==> src/rtl/combo_input_decoder.sv <==
// ---------------------------------------------------------------------------
// combo_input_decoder
//
// Turns one player's debounced button pulses into fighter actions. LEFT and
// RIGHT become FORWARD and BACK according to the direction the fighter faces.
// The last two direction tokens are kept in a short timed history. Each
// PUNCH or KICK becomes either a basic attack or a special move, and the
// result goes to the fighter FSM over a valid/ack handshake.
//
// Parameters
//   GAP_W    width of the inter-token gap counter
//   GAP_MAX  max cycles between consecutive tokens of a sequence (>= 2)
//
// Ports
//   clk_i           system clock, rising edge
//   reset_i         synchronous active-high reset
//   btn_left_i      one-cycle debounced LEFT pulse
//   btn_right_i     one-cycle debounced RIGHT pulse
//   btn_down_i      one-cycle debounced DOWN pulse
//   btn_punch_i     one-cycle debounced PUNCH pulse
//   btn_kick_i      one-cycle debounced KICK pulse
//   facing_right_i  1 = fighter faces right (sampled with the direction pulse)
//   action_ack_i    fighter FSM consumed the pending action
//   action_valid_o  an action is pending
//   action_code_o   1 PUNCH, 2 KICK, 4 FIREBALL, 5 UPPERCUT, 6 SWEEP, 0 idle
//   drop_cnt_o      saturating count of attacks lost while an action pended
//
// States
//   ST_IDLE    | no action pending; an accepted attack is resolved and latched
//   ST_PENDING | action held on the outputs until acknowledged
// ---------------------------------------------------------------------------
module combo_input_decoder #(
    parameter int               GAP_W   = 24,
    parameter logic [GAP_W-1:0] GAP_MAX = 24'd2_500_000
) (
    input  logic       clk_i,
    input  logic       reset_i,
    input  logic       btn_left_i,
    input  logic       btn_right_i,
    input  logic       btn_down_i,
    input  logic       btn_punch_i,
    input  logic       btn_kick_i,
    input  logic       facing_right_i,
    input  logic       action_ack_i,
    output logic       action_valid_o,
    output logic [2:0] action_code_o,
    output logic [7:0] drop_cnt_o
);

    typedef enum logic [1:0] {
        DIR_DOWN = 2'd0,
        DIR_FWD  = 2'd1,
        DIR_BACK = 2'd2
    } dir_e;

    typedef enum logic {
        ST_IDLE    = 1'b0,
        ST_PENDING = 1'b1
    } state_e;

    localparam logic [2:0] CODE_NONE     = 3'd0;
    localparam logic [2:0] CODE_PUNCH    = 3'd1;
    localparam logic [2:0] CODE_KICK     = 3'd2;
    localparam logic [2:0] CODE_FIREBALL = 3'd4;
    localparam logic [2:0] CODE_UPPERCUT = 3'd5;
    localparam logic [2:0] CODE_SWEEP    = 3'd6;

    localparam logic [GAP_W-1:0] AGE_ZERO = '0;
    localparam logic [GAP_W-1:0] AGE_ONE  = GAP_W'(1);
    localparam logic [7:0]       DROP_MAX = 8'hFF;

    // Registered state
    state_e           state_q,  state_d;
    logic             valid_q,  valid_d;
    logic [2:0]       code_q,   code_d;
    logic [7:0]       drop_q,   drop_d;
    dir_e             h0_q,     h0_d;
    dir_e             h1_q,     h1_d;
    logic             h0_v_q,   h0_v_d;
    logic             h1_v_q,   h1_v_d;
    logic [GAP_W-1:0] age_q,    age_d;

    // Token decode
    logic fwd_raw;
    logic back_raw;
    logic tok_p;
    logic tok_k;
    logic tok_down;
    logic tok_fwd;
    logic tok_back;
    logic tok_dir;
    logic tok_atk;
    dir_e dir_new;

    // History qualification and attack resolution
    logic       expired;
    logic       h0_live;
    logic       h1_live;
    logic       both_live;
    logic [2:0] atk_code;

    // Facing-relative mapping: the raw button that points toward the
    // opponent is FORWARD.
    always_comb begin
        fwd_raw  = facing_right_i ? btn_right_i : btn_left_i;
        back_raw = facing_right_i ? btn_left_i  : btn_right_i;
    end

    // One token per cycle, priority P > K > DOWN > FWD > BACK. Losers are
    // simply discarded.
    always_comb begin
        tok_p    = btn_punch_i;
        tok_k    = btn_kick_i & ~btn_punch_i;
        tok_down = btn_down_i & ~btn_punch_i & ~btn_kick_i;
        tok_fwd  = fwd_raw & ~btn_punch_i & ~btn_kick_i & ~btn_down_i;
        tok_back = back_raw & ~btn_punch_i & ~btn_kick_i & ~btn_down_i & ~fwd_raw;
        tok_dir  = tok_down | tok_fwd | tok_back;
        tok_atk  = tok_p | tok_k;
        if (tok_down) begin
            dir_new = DIR_DOWN;
        end else if (tok_fwd) begin
            dir_new = DIR_FWD;
        end else begin
            dir_new = DIR_BACK;
        end
    end

    // age == GAP_MAX means the newest entry is GAP_MAX+1 cycles old. That is
    // already outside the window, even if a token arrives in this very cycle
    // and so prevents the timeout clear.
    always_comb begin
        expired   = (age_q == GAP_MAX);
        h0_live   = h0_v_q & ~expired;
        h1_live   = h1_v_q & ~expired;
        both_live = h0_live & h1_live;
    end

    always_comb begin
        atk_code = CODE_NONE;
        if (tok_p) begin
            if (both_live && h0_q == DIR_DOWN && h1_q == DIR_FWD) begin
                atk_code = CODE_FIREBALL;
            end else if (both_live && h0_q == DIR_FWD && h1_q == DIR_DOWN) begin
                atk_code = CODE_UPPERCUT;
            end else begin
                atk_code = CODE_PUNCH;
            end
        end else if (tok_k) begin
            if (both_live && h0_q == DIR_DOWN && h1_q == DIR_BACK) begin
                atk_code = CODE_SWEEP;
            end else begin
                atk_code = CODE_KICK;
            end
        end
    end

    // Direction history and gap timer
    always_comb begin
        h0_d   = h0_q;
        h1_d   = h1_q;
        h0_v_d = h0_v_q;
        h1_v_d = h1_v_q;
        age_d  = age_q;

        if (tok_dir) begin
            // Shift. An expired H1 must not survive into H0.
            h0_d   = h1_q;
            h0_v_d = h1_live;
            h1_d   = dir_new;
            h1_v_d = 1'b1;
            age_d  = AGE_ZERO;
        end else if (tok_atk) begin
            age_d = AGE_ZERO;
            // A resolved attack consumes the history. A dropped attack leaves
            // it in place so a combo can be entered while the fighter is busy.
            if (state_q == ST_IDLE) begin
                h0_v_d = 1'b0;
                h1_v_d = 1'b0;
            end
        end else if (h0_v_q || h1_v_q) begin
            if (expired) begin
                h0_v_d = 1'b0;
                h1_v_d = 1'b0;
                age_d  = AGE_ZERO;
            end else begin
                age_d = age_q + AGE_ONE;
            end
        end
    end

    // Handshake FSM with registered outputs
    always_comb begin
        state_d = state_q;
        valid_d = valid_q;
        code_d  = code_q;
        drop_d  = drop_q;

        case (state_q)
            ST_IDLE: begin
                if (tok_atk) begin
                    state_d = ST_PENDING;
                    valid_d = 1'b1;
                    code_d  = atk_code;
                end
            end
            ST_PENDING: begin
                // An attack in the same cycle as the ack is still a drop.
                // The slot frees only on the next edge.
                if (tok_atk && drop_q != DROP_MAX) begin
                    drop_d = drop_q + 8'd1;
                end
                if (action_ack_i) begin
                    state_d = ST_IDLE;
                    valid_d = 1'b0;
                    code_d  = CODE_NONE;
                end
            end
            default: begin
                state_d = ST_IDLE;
                valid_d = 1'b0;
                code_d  = CODE_NONE;
            end
        endcase
    end

    always_ff @(posedge clk_i) begin
        if (reset_i) begin
            state_q <= ST_IDLE;
            valid_q <= 1'b0;
            code_q  <= CODE_NONE;
            drop_q  <= 8'd0;
            h0_q    <= DIR_DOWN;
            h1_q    <= DIR_DOWN;
            h0_v_q  <= 1'b0;
            h1_v_q  <= 1'b0;
            age_q   <= AGE_ZERO;
        end else begin
            state_q <= state_d;
            valid_q <= valid_d;
            code_q  <= code_d;
            drop_q  <= drop_d;
            h0_q    <= h0_d;
            h1_q    <= h1_d;
            h0_v_q  <= h0_v_d;
            h1_v_q  <= h1_v_d;
            age_q   <= age_d;
        end
    end

    assign action_valid_o = valid_q;
    assign action_code_o  = code_q;
    assign drop_cnt_o     = drop_q;

endmodule

==> config.mk <==
export PLATFORM = asap7
export DESIGN_NAME = combo_input_decoder
export DESIGN_NICKNAME = d
export VERILOG_FILES = /design/src/rtl/combo_input_decoder.sv
export SDC_FILE = /design/constraint.sdc
export NUM_CORES = 1
export LEC_CHECK = 0
export BUFFER_PORTS_ARGS = -buffer_cell BUFx2_ASAP7_75t_R
export CAP_MARGIN = 20
export CORE_UTILIZATION = 45
export CORNER = TC
export CTS_CLUSTER_DIAMETER = 20
export CTS_CLUSTER_SIZE = 30
export DETAILED_ROUTE_END_ITERATION = 12
export HOLD_SLACK_MARGIN = 3.0
export PLACE_DENSITY_LB_ADDON = 0.1
export SYNTH_ARGS = -nofsm -noshare
export SYNTH_HDL_FRONTEND = slang
export SYNTH_SLANG_ARGS = --single-unit
==> constraint.sdc <==
# times in ps, capacitances in fF
create_clock -name clk_i -period 568 [get_ports clk_i]
set_input_delay 56.8 -clock clk_i [delete_from_list [all_inputs] [get_ports clk_i]]
set_output_delay 56.8 -clock clk_i [all_outputs]
set_load 0.5 [all_outputs]
# Word level (Yosys, flattened, before mapping)
# Index checks and enable logic that the tools add are counted.
[word_totals] ff_bits=43 out_inout_bits=12 wordCells=81 input_bits=9
[classes] n_reduce_logical=15 n_mux=25 n_bitwise=22 n_addsub=2 eq_ne=8
[ops] cell="adder 24 x 1 -> 24 bit (second input constant)" count=1
[ops] cell="== test 24 x 22 -> 1 bit (second input constant)" count=1
[ops] cell="2-to-1 mux 24 bit" count=1
[ops] cell="2-to-1 mux 3 bit" count=7
[ops] cell="bitwise AND 1 bit" count=13
[ops] cell="2-to-1 mux 1 bit" count=12
[ops] cell="adder 8 x 1 -> 8 bit (second input constant)" count=1
[ops] cell="!= test 8 bit (second input constant)" count=1
[ops] cell="logical AND 1 bit" count=6
[ops] cell="inverter 1 bit" count=6
[ops] cell="one-hot mux 3 bit (2 select lines)" count=1
[ops] cell="nonzero test 3 bit" count=2
[ops] cell="== test 2 x 1 -> 1 bit (second input constant)" count=2
[ops] cell="zero test 2 bit" count=2
[ops] cell="2-to-1 mux 2 bit" count=2
[ops] cell="!= test 2 bit (second input constant)" count=2
[ops] cell="one-hot mux 1 bit (2 select lines)" count=2
[ops] cell="AND reduction 2 bit" count=2
[ops] cell="!= test 3 bit (second input constant)" count=1
[ops] cell="OR 1 bit" count=3
[ops] cell="AND reduction 3 bit" count=1
[ops] cell="OR reduction 3 bit" count=1
[ops] cell="== test 2 bit (second input constant)" count=1
[ops] cell="logical OR 1 bit" count=1

# Depth between registers and ports, before layout
# Gate-level depths: netlist (run 1).
[logic_depth] word_depth=11 depth_mapped=7 mapped_depth_nobuf=5

# Worst setup path before layout (run 1)
# OpenSTA, ideal clock, no wires.
[synth_timing] path_kind="register to register" start="register age_q[2]" end="register age_q[15]" setup_time_ps=15.0 path_slack_ps=294.0 required_time_ps=553.0 synth_period_minus_slack_ps=274.0 path_buffers=0 path_stages_with_launch=6 t_arrival_ps=259.0 path_cell_list="DFFHQNx1 -> OR4x1 -> OR3x2 -> OR5x1 -> XOR2x2 -> AND2x4"
[synth_via] elab_chain_cells=2 elab_cells_between_ends=3 classes_between="add/sub (1); eq/ne (1); mux (1)"
[synth_lines] item="start: declaration" line="81" source="logic [GAP_W-1:0] age_q, age_d;"
[synth_lines] item="start signal: assignment" line="246" source="age_q <= age_d;"
[synth_lines] item="adder 24 x 1 -> 24 bit / == test 24 x 22 -> 1 bit (equally long branches)" line="186, 132"
[synth_lines] item="2-to-1 mux 24 bit (*)" line="181" source="if (expired) begin"
# Every way passes the cells marked *; elsewhere a longest branch is shown, timed or not.
# A chain may end at the register's enable or synchronous reset.

# Final worst setup path (run 1)
# Ends and elaborated chain as after synthesis.

==> results of run 1 <==
## sequential cells by signal, summed over array words and instances, names as in the netlist
register / cells
h1_q: 2
age_q: 24
h0_v_q: 1
action_code_o: 3
state_q: 1
action_valid_o: 1
drop_cnt_o: 8
h0_q: 2
h1_v_q: 1
## cell usage after synthesis, types with 7 or more instances
cell and count:
AND2x2 13, AND3x1 17, AO21x1 7, DFFHQNx1 43, INVx1 29, NAND2x1 13, NOR2x1 11, OA21x2 10
OAI21x1 8, OR2x2 7, OR3x1 13, OR4x1 10, OR5x1 7
## routing by layer
layer,GRT usage [%],vias to the layer above,routed length (um)
M5,2.53,0,20
M7,0,-,0
M3,12.1,71,235
M4,2.11,19,25
M2,13.7,1112,210
M6,0,0,0
M1,-,848,-
## metrics by stage
| step | setup WS [ps] | power (W) |
|---|---|---|
| after detailed placement | 253 | 0.000109 |
| final | 257 | 0.000153 |
| after global placement | 255 | 0.000109 |
| after global routing | 253 | 0.000157 |
| after floorplan | 294 | 0.000105 |
| after CTS | 260 | 0.000154 |
## cells by family after synthesis
group                  after synthesis  share of synthesized area (%)
XOR/XNOR                            10                           5.24
flip-flops                          43                           41.0
AND/OR/NAND/NOR                    107                           33.2
AO/OA/AOI/OAI                       39                           14.3
buffers and inverters               36                           6.33
## layout by cell type, fill, tap and decap left out, drive strengths merged, types with 7 or more instances in the layout
master / instances
OAI21: 8
INV: 29
OR4: 10
NAND2: 13
DFFHQN: 43
AND2: 14
AO21: 7
OR3: 14
OR2: 9
OR5: 7
NOR2: 11
AND3: 20
OA21: 10
BUF: 28
## power by group
part / internal, W / switching (W)
registers: 0.0000906 / 0.00000156
logic: 0.00000596 / 0.00000629
clock network: 0.0000198 / 0.0000287
total: 0.000116 / 0.0000365
## worst max-delay path, stage by stage (launching register included)
cell	delay [ps]
DFFHQNx1	72
OR4x1	46
OR3x2	56
OR5x1	65
XOR2x2	41
AND2x4	18
## worst paths after layout
check / startpoint / endpoint / cells after the start
worst min register to register: drop_cnt_o[5] / drop_cnt_o[5] / 1
worst max-delay path: age_q[2] / age_q[15] / 5
worst max register to register: age_q[2] / age_q[15] / 5
worst min-delay path: action_ack_i / action_valid_o / 3
## cell type report
type / count / area [um2]
Tap cell: 60 / 1.75
Sequential cell: 43 / 12.5
Fill cell: 344 / 32.6
Clock buffer: 8 / 0.714
Timing Repair Buffer: 20 / 1.46
Multi-Input combinational cell: 156 / 16.1
Inverter: 29 / 1.27
==> run summary, run 1 <==
GRT overflow = 0
Class of the worst hold path = input pin to flip-flop
H-tree depth = 2
CTS root buffer = BUFx2
Core Util, Final = 50.9%
Antenna viol nets, final = 0
Worst-Margin Slew = 116 ps
Yosys top cell by area = DFFHQNx1
Post-DP HPWL = 363 um
Final Cell Area = 33.9 um2
Fmax = 3.21 GHz
Num CTS Buffers = 5
Die outline width = 10.2 um
Layout cell share with drive strength beyond 1 = 32.0%
DP Area = 33.2 um2
Yosys top cell area share = 41.0%
R2r setup slk = 257 ps
Initial DRC count = 24
Setup crit end kind = flip-flop
Cts hold-fix bufs = 0
Mapped Area = 30.6 um2
Tmin final = 311 ps
Register area share after synthesis = 41.0%
CORE AREA = 66.5 um2
Final period util = 54.8%
Antenna cells = 0
Yosys warnings = 1
Largest net degree at the start of global routing = 17
Final Max Slew Viols = 0
Worst Skew = 5.43 ps
Placed Instances = 308
Clock Latency Late Sink = 55 ps
Die footprint = 105 um2
GPL Wtd Cong = 0.550
CTS Sinks = 43
Status = finished, final reports clean
Final TNS setup = 0 ps
Pleak = 30.0 nW
Port-buffer cells = 20
CP startpoint kind = flip-flop
CP Max Fanout = 13
RSZ-0062 raised after global routing = false
Vias in the first global route = 1993
Reported max-cap violation count = 0
Initial Util = 46.1%
Syn Inst Count = 235
Async set-reset flop share out of synthesis = 0%
Nets = 264
DRT Pass-1 Iters = 2
Vias after detailed routing = 2050
Via-to-Cell Ratio = 6.49
Top FF cell, synth = DFFHQNx1
Reg clk slew, reported paths = 39 ps
Final setup fails = 0
Row cnt = 30
TritonCTS clock tree = built
Detail-routed net length per standard cell = 1.56 um
Final Hold Viols = 0
Synth top area cells = DFFHQNx1 (41%), AND3x1 (4.9%), INVx1 (4.1%)
I/O Pins = 21
Syn_nets = 244
Die Height = 10.2 um
Synthesized flop and latch total = 43
Synth cell types = 29
Worst path arrival time = 355 ps
Post-CTS Setup Bufs = 0
GRT Total Usage = 6.22%
PD cells = 4510 nW/um2
Global-route wire length before repair = 824 um
Cts repair resizes = 0
Worst Path Required = 611 ps
# DRC = 0
Layout Cells excl Fill = 316
WHS = 26.2 ps
Final wirelength = 492 um
Maximum VDD drop = 1040 uV
WS Path Type = flip-flop to flip-flop
Avg Cell Area, Syn = 0.130 um2
Slew headroom = 63.8%
Deepest clock path buffer count = 2
Area Overhead vs Synth = 10.6%
(Power assumes the default switching activity.)
==> run 2, diff against run 1 <==
Settings changed: ABC_AREA set to 1.
Clock period 568 ps to 260 ps, I/O delays scaled along.
==> run 2 against run 1 <==
The flow now finishes with violations (negative setup slack). Hold slack got worse by 17 ps. Register-to-register slack got worse by 260 ps. Design area rose by 21%. Die area rose by 5.7%. Power rose by 110%. Combinational power rose to 2.7 times the previous value. Critical path type unchanged. Highest routed layer unchanged.
==> run summary, run 2 <==
Dpl ws = -8.27 ps (was 253 ps)
Fmax = 3.75 GHz (was 3.21 GHz)
Initial Util = 46.2% (was 46.1%)
CORE AREA = 71.0 um2 (was 66.5 um2)
Largest net degree at the start of global routing = 16 (was 17)
Syn_nets = 284 (was 244)
Layout cell share with drive strength beyond 1 = 36.5% (was 32.0%)
Antenna cells = 0 (unchanged)
Die footprint = 111 um2 (was 105 um2)
Die Height = 10.5 um (was 10.2 um)
Via-to-Cell Ratio = 5.70 (was 6.49)
Avg Cell Area, Syn = 0.119 um2 (was 0.130 um2)
GPL Wtd Cong = 0.529 (was 0.550)
Clock Latency Late Sink = 55 ps (about the same)
Worst Skew = 5.61 ps (was 5.43 ps)
Worst path arrival time = 309 ps (was 355 ps)
Syn Inst Count = 275 (was 235)
Commonest cells in the netlist = INVx1 (50), DFFHQNx1 (43), NAND2x1 (35) (was DFFHQNx1 (43), INVx1 (29), AND3x1 (17))
Slew headroom = 70.7% (was 63.8%)
CTS root buffer = BUFx2 (unchanged)
Final setup fails = 12 (was 0)
Largest register FFs = 24 (unchanged)
PD cells = 7780 nW/um2 (was 4510 nW/um2)
Failing checks = negative setup slack
H-tree depth = 2 (unchanged)
DP Area = 39.6 um2 (was 33.2 um2)
Global-route wire length before repair = 934 um (was 824 um)
Class of the worst hold path = input pin to flip-flop (unchanged)
CTS Sinks = 43 (unchanged)
I/O Pins = 21 (unchanged)
Count leader, synth = INVx1 (was DFFHQNx1)
Port-buffer cells = 20 (unchanged)
CP Max Fanout = 4 (was 13)
Worst Path Required = 303 ps (was 611 ps)
Deepest clock path buffer count = 2 (unchanged)
Post-DP HPWL = 412 um (was 363 um)
# DRC = 0 (unchanged)
Synth top area cells = DFFHQNx1 (38%), NAND2x1 (9.3%), INVx1 (6.7%) (was DFFHQNx1 (41%), AND3x1 (4.9%), INVx1 (4.1%))
Vias in the first global route = 2301 (was 1993)
Setup crit end kind = flip-flop (unchanged)
Final wirelength = 536 um (was 492 um)
Final period util = 103% (was 54.8%)
Top FF cell, synth = DFFHQNx1 (unchanged)
GRT Total Usage = 6.50% (was 6.22%)
Num CTS Buffers = 5 (unchanged)
Vias after detailed routing = 2320 (was 2050)
Register area share after synthesis = 38.3% (was 41.0%)
TritonCTS clock tree = built (unchanged)
Reported max-cap violation count = 0 (unchanged)
Detail-routed net length per standard cell = 1.32 um (was 1.56 um)
Row cnt = 31 (was 30)
Maximum VDD drop = 2030 uV (was 1040 uV)
Initial DRC count = 10 (was 24)
Async set-reset flop share out of synthesis = 0% (unchanged)
RSZ-0062 raised after global routing = true (was false)
Die outline width = 10.5 um (was 10.2 um)
Worst Setup SP = age_q[3] (was age_q[2])
Status = finished with violations (was finished, final reports clean)
Synth cell types = 30 (was 29)
Antenna viol nets, final = 0 (unchanged)
Pleak = 40.6 nW (was 30.0 nW)
CP startpoint kind = flip-flop (unchanged)
Final Cell Area = 40.9 um2 (was 33.9 um2)
Yosys top cell by area = DFFHQNx1 (unchanged)
Final Max Slew Viols = 0 (unchanged)
Tmin final = 267 ps (was 311 ps)
Final Hold Viols = 0 (unchanged)
Nets = 355 (was 264)
Mapped Area = 32.8 um2 (was 30.6 um2)
Most frequent cells in the layout = INVx1 (48), DFFHQNx1 (43), BUFx3 (43) (was DFFHQNx1 (43), INVx1 (29), BUFx2 (27))
WS Path Type = flip-flop to flip-flop (unchanged)
WHS = 8.81 ps (was 26.2 ps)
Worst setup margin = -6.83 ps (was 257 ps)
Commonest non-fill, non-tap cell in the layout = INVx1 (was DFFHQNx1)
Yosys warnings = 1 (unchanged)
Synthesized flop and latch total = 43 (unchanged)
Worst-Margin Slew = 93.9 ps (was 116 ps)
Hold Crit Start = btn_down_i (was action_ack_i)
Reg clk slew, reported paths = 38 ps (was 39 ps)
Area Overhead vs Synth = 24.8% (was 10.6%)
R2R Path Start = age_q[3] (was age_q[2])
GRT overflow = 0 (unchanged)
Largest register by flop count = age_q (unchanged)
DRT Pass-1 Iters = 4 (was 2)
Yosys top cell area share = 38.3% (was 41.0%)
run 2: kinds of logic (layout without fill, tap and decap cells):
| group | count (synthesis) | in the layout | synth area share, % |
|---|---|---|---|
| buffers and inverters | 58 | 128 | 8.50 |
| AO/OA/AOI/OAI | 57 | 57 | 19.0 |
| flip-flops | 43 | 43 | 38.3 |
| AND/OR/NAND/NOR | 115 | 115 | 33.3 |
| XOR/XNOR | 2 | 2 | 0.979 |
run 2: cell type report:
type / count / area, um2
sequential: 43 / 12.5
fill: 419 / 30.1
clock buffer: 6 / 0.437
tap: 62 / 1.81
inverter: 54 / 2.52
multi-input combinational: 174 / 17.8
timing repair buffer: 68 / 5.80
run 2: per-layer routing:
layer  routed length (um)  vias up  part of all wire [%]  GRT usage (%)
M7                      0        -                     0              0
M1                      -     1015                     -              -
M2                    221     1216                    41           13.5
M3                    272       71                    51           13.7
M5                     14        0                   2.6           1.95
M4                     28       18                   5.2           2.31
M6                      0        0                     0              0
run 2: metrics by stage:
step	utilization, %	total power (W)	setup TNS, ps	std cells
2_1_floorplan	-	0.000231	-110	275
3_3_place_gp	55.8	0.000242	-26.3	393
3_5_place_dp	55.8	0.000242	-44.8	393
4_1_cts	57.0	0.000321	-52.7	404
5_1_grt	57.6	0.000328	-232	407
6_report	57.6	0.000318	-33.1	407
run 2: worst paths after layout:
check / end / slack [ps] / cells past startpoint
worst max-delay path: age_q[21] / -7 / 8
worst min register to register: age_q[5] / 57 / 1
worst min-delay path: h1_q[1] / 9 / 3
worst max register to register: age_q[21] / -7 / 8
run 2: worst max-delay path: stages, from the launching register on:
cell and delay, ps:
DFFHQNx1 70, NOR2x1 22, AND3x1 31, AND3x4 32, NAND3x2 14, NOR3x1 24, NAND2x1 22, OR2x2 29
AOI21x1 11
run 2: repair_timing:
action                                  CTS  global route
endpoints found under the setup margin   16            24
hold buffers                              2             0
pin swaps                                 7            13
setup buffers                             3             3
endpoints found under the hold margin     5             0
resized for setup                         2             4
run 2: report_power, final:
| part | leakage, nW | switching, W | internal, W |
|---|---|---|---|
| Clock | 0.409 | 0.0000599 | 0.0000236 |
| Sequential | 9.47 | 0.00000279 | 0.000198 |
| Combinational | 30.7 | 0.0000168 | 0.0000169 |
| Total | 40.6 | 0.0000795 | 0.000239 |
==> run 3, diff against run 2 <==
Settings changed: CELL_PAD_IN_SITES_DETAIL_PLACEMENT set to 1, CELL_PAD_IN_SITES_GLOBAL_PLACEMENT set to 2, CORE_UTILIZATION 45 to 35.
==> run 3 against run 2 <==
The run still ends with negative setup slack unresolved. First-iteration DRC count rose to 5.3 times the previous value. Die area rose by 23%. Global-route usage fell by 0.62 points. Setup slack got worse by 1.4 ps. Sequential power barely moved. Clock power rose by 34%. Critical endpoint is now drop_cnt_o[1]. Largest power group unchanged. Highest routed layer unchanged.
==> run summary, run 3 (synthesis results as in run 2) <==
Nets = 368 (was 355)
CORE AREA = 90.8 um2 (was 71.0 um2)
Vias in the first global route = 2516 (was 2301)
PnR Total Power = 0.000347 W (was 0.000318 W)
H-tree depth = 2 (unchanged)
Fmax = 3.73 GHz (was 3.75 GHz)
Hold Crit Depth = 4 (was 3)
Deepest clock path buffer count = 2 (unchanged)
# DRC = 0 (unchanged)
TritonCTS clock tree = built (unchanged)
Die footprint = 136 um2 (was 111 um2)
Via-to-Cell Ratio = 5.52 (was 5.70)
Final Max Slew Viols = 0 (unchanged)
Antenna viol nets, final = 0 (unchanged)
Detail-routed net length per standard cell = 1.41 um (was 1.32 um)
Layout cell share with drive strength beyond 1 = 41.7% (was 36.5%)
CP startpoint kind = flip-flop (unchanged)
GR Util M3 = 12.2% (was 13.7%)
WS Path Type = flip-flop to flip-flop (unchanged)
Reg-to-reg critical path endpoint = drop_cnt_o[1] (was age_q[21])
Port-buffer cells = 20 (unchanged)
Largest register by flop count = age_q (unchanged)
Final wirelength = 606 um (was 536 um)
R2r setup slk = -8 ps (was -7 ps)
CP Max Fanout = 6 (was 4)
Worst Path Required = 307 ps (was 303 ps)
Hold Crit Start = action_ack_i (was btn_down_i)
PD cells = 7980 nW/um2 (was 7780 nW/um2)
Worst Skew = 5.13 ps (was 5.61 ps)
Global-route wire length before repair = 1.05 mm (was 934 um)
Area Overhead vs Synth = 32.7% (was 24.8%)
Placed Instances = 405 (was 393)
Final Hold Viols = 0 (unchanged)
Die outline width = 11.7 um (was 10.5 um)
Num CTS Buffers = 5 (unchanged)
Initial Util = 36.1% (was 46.2%)
M2 usage = 12.7% (was 13.5%)
CTS Sinks = 43 (unchanged)
Slew headroom = 71.9% (was 70.7%)
Worst path arrival time = 315 ps (was 309 ps)
CTS root buffer = BUFx2 (unchanged)
Grt M4 use = 2.13% (was 2.31%)
Largest net degree at the start of global routing = 16 (unchanged)
Die Height = 11.7 um (was 10.5 um)
GRT Total Usage = 5.88% (was 6.50%)
FF-to-FF path depth = 9 (was 8)
Reported max-cap violation count = 0 (unchanged)
Initial DRC count = 53 (was 10)
Final period util = 103% (about the same)
WHS = 7.34 ps (was 8.81 ps)
Hold Crit Endpoint = action_valid_o (was h1_q[1])
Clock Latency Late Sink = 56 ps (was 55 ps)
Largest register FFs = 24 (unchanged)
Post-DP HPWL = 466 um (was 412 um)
Final setup fails = 13 (was 12)
Maximum VDD drop = 2330 uV (was 2030 uV)
Worst-Margin Slew = 89.9 ps (was 93.9 ps)
Setup crit end kind = flip-flop (unchanged)
Commonest non-fill, non-tap cell in the layout = BUFx3 (was INVx1)
Pleak = 45.5 nW (was 40.6 nW)
I/O Pins = 21 (unchanged)
Row cnt = 35 (was 31)
Vias after detailed routing = 2374 (was 2320)
Class of the worst hold path = input pin to flip-flop (unchanged)
DRT Pass-1 Iters = 3 (was 4)
Reg clk slew, reported paths = 42 ps (was 38 ps)
RSZ-0062 raised after global routing = true (unchanged)
GRT overflow = 0 (unchanged)
Status = finished with violations (unchanged)
Failing checks = negative setup slack (unchanged)
Tmin final = 268 ps (was 267 ps)
Most frequent cells in the layout = BUFx3 (49), INVx1 (45), DFFHQNx1 (43) (was INVx1 (48), DFFHQNx1 (43), BUFx3 (43))
Worst setup margin = -8.19 ps (was -6.83 ps)
Gr busiest metal = M2 (was M3)
GPL Wtd Cong = 0.510 (was 0.529)
Layout Cells excl Fill = 430 (was 407)
R2R Path Start = drop_cnt_o[1] (was age_q[3])
Antenna cells = 0 (unchanged)
-- run 3: changes by cell type in the layout (fill, tap and decap cells not counted), moves of 3 or more --
cell | before | now
INVx1 | 48 | 45
INVx3 | 1 | 5
BUFx6f | 3 | 9
NAND2x2 | 1 | 5
NAND2x1 | 35 | 31
BUFx3 | 43 | 49
-- run 3: repair_timing --
action                                 in CTS  in global routing
setup endpoints to repair                  18                 25
pin swaps                                  10                 17
endpoints found under the hold margin       5                  0
resized for setup                           4                 22
hold buffers                                3                  0
setup buffers                               9                  5
-- run 3: area by class of cell --
type	instances	area [um2]
fillers	654	47.3
multi-input cells	174	18.3
flip-flops and latches	43	12.5
repair buffers	81	7.28
inverters	54	2.61
well taps	70	2.04
clock buffers	7	0.685
clock inverters	1	0.0729
-- run 3: how the worst max path moves through the flow --
| stage | startpoint | end | slack [ps] | depth (start not counted) |
|---|---|---|---|---|
| finish | drop_cnt_o[1] | drop_cnt_o[1] | -8 | 9 |
| floorplan | drop_cnt_o[0] | drop_cnt_o[0] | -25 | 9 |
| global placement | drop_cnt_o[1] | drop_cnt_o[1] | -7 | 9 |
| global route | drop_cnt_o[1] | drop_cnt_o[1] | -20 | 9 |
| detailed placement | drop_cnt_o[1] | drop_cnt_o[3] | -12 | 9 |
| CTS | drop_cnt_o[1] | drop_cnt_o[1] | -11 | 9 |
-- run 3: routing by layer --
metal | routed length (um) | vias up
M1 | - | 1042
M2 | 269 | 1279
M3 | 298 | 40
M4 | 25 | 13
M5 | 13 | 0
M6 | 0 | 0
M7 | 0 | -
-- run 3: power breakdown --
group	switching (W)	internal [W]	leakage (nW)	total (W)
combinational	0.0000173	0.0000172	35.2	0.0000345
sequential	0.00000273	0.000198	9.47	0.000201
clock	0.0000672	0.0000443	0.861	0.000112
total	0.0000872	0.000260	45.5	0.000347
-- run 3: metrics by stage --
stage	setup WS [ps]	setup TNS, ps	util (%)	instance area (um2)
after global placement	-6.70	-32.3	44.2	40.2
after floorplan	-25.5	-110	-	33.0
after CTS	-11.3	-74.6	46.3	42.1
after detailed placement	-11.6	-54.1	44.2	40.2
final	-8.19	-49.3	47.9	43.5
after global routing	-20.3	-320	47.9	43.5
-- run 3: critical path, cell delays in order (launching register included) --
cell	delay [ps]
DFFHQNx1	71
INVx4	14
NAND2x2	10
OR4x1	44
NOR2x2	15
NAND2x1	11
OAI21x1	32
BUFx3	33
OAI21x1	11
AOI21x1	16
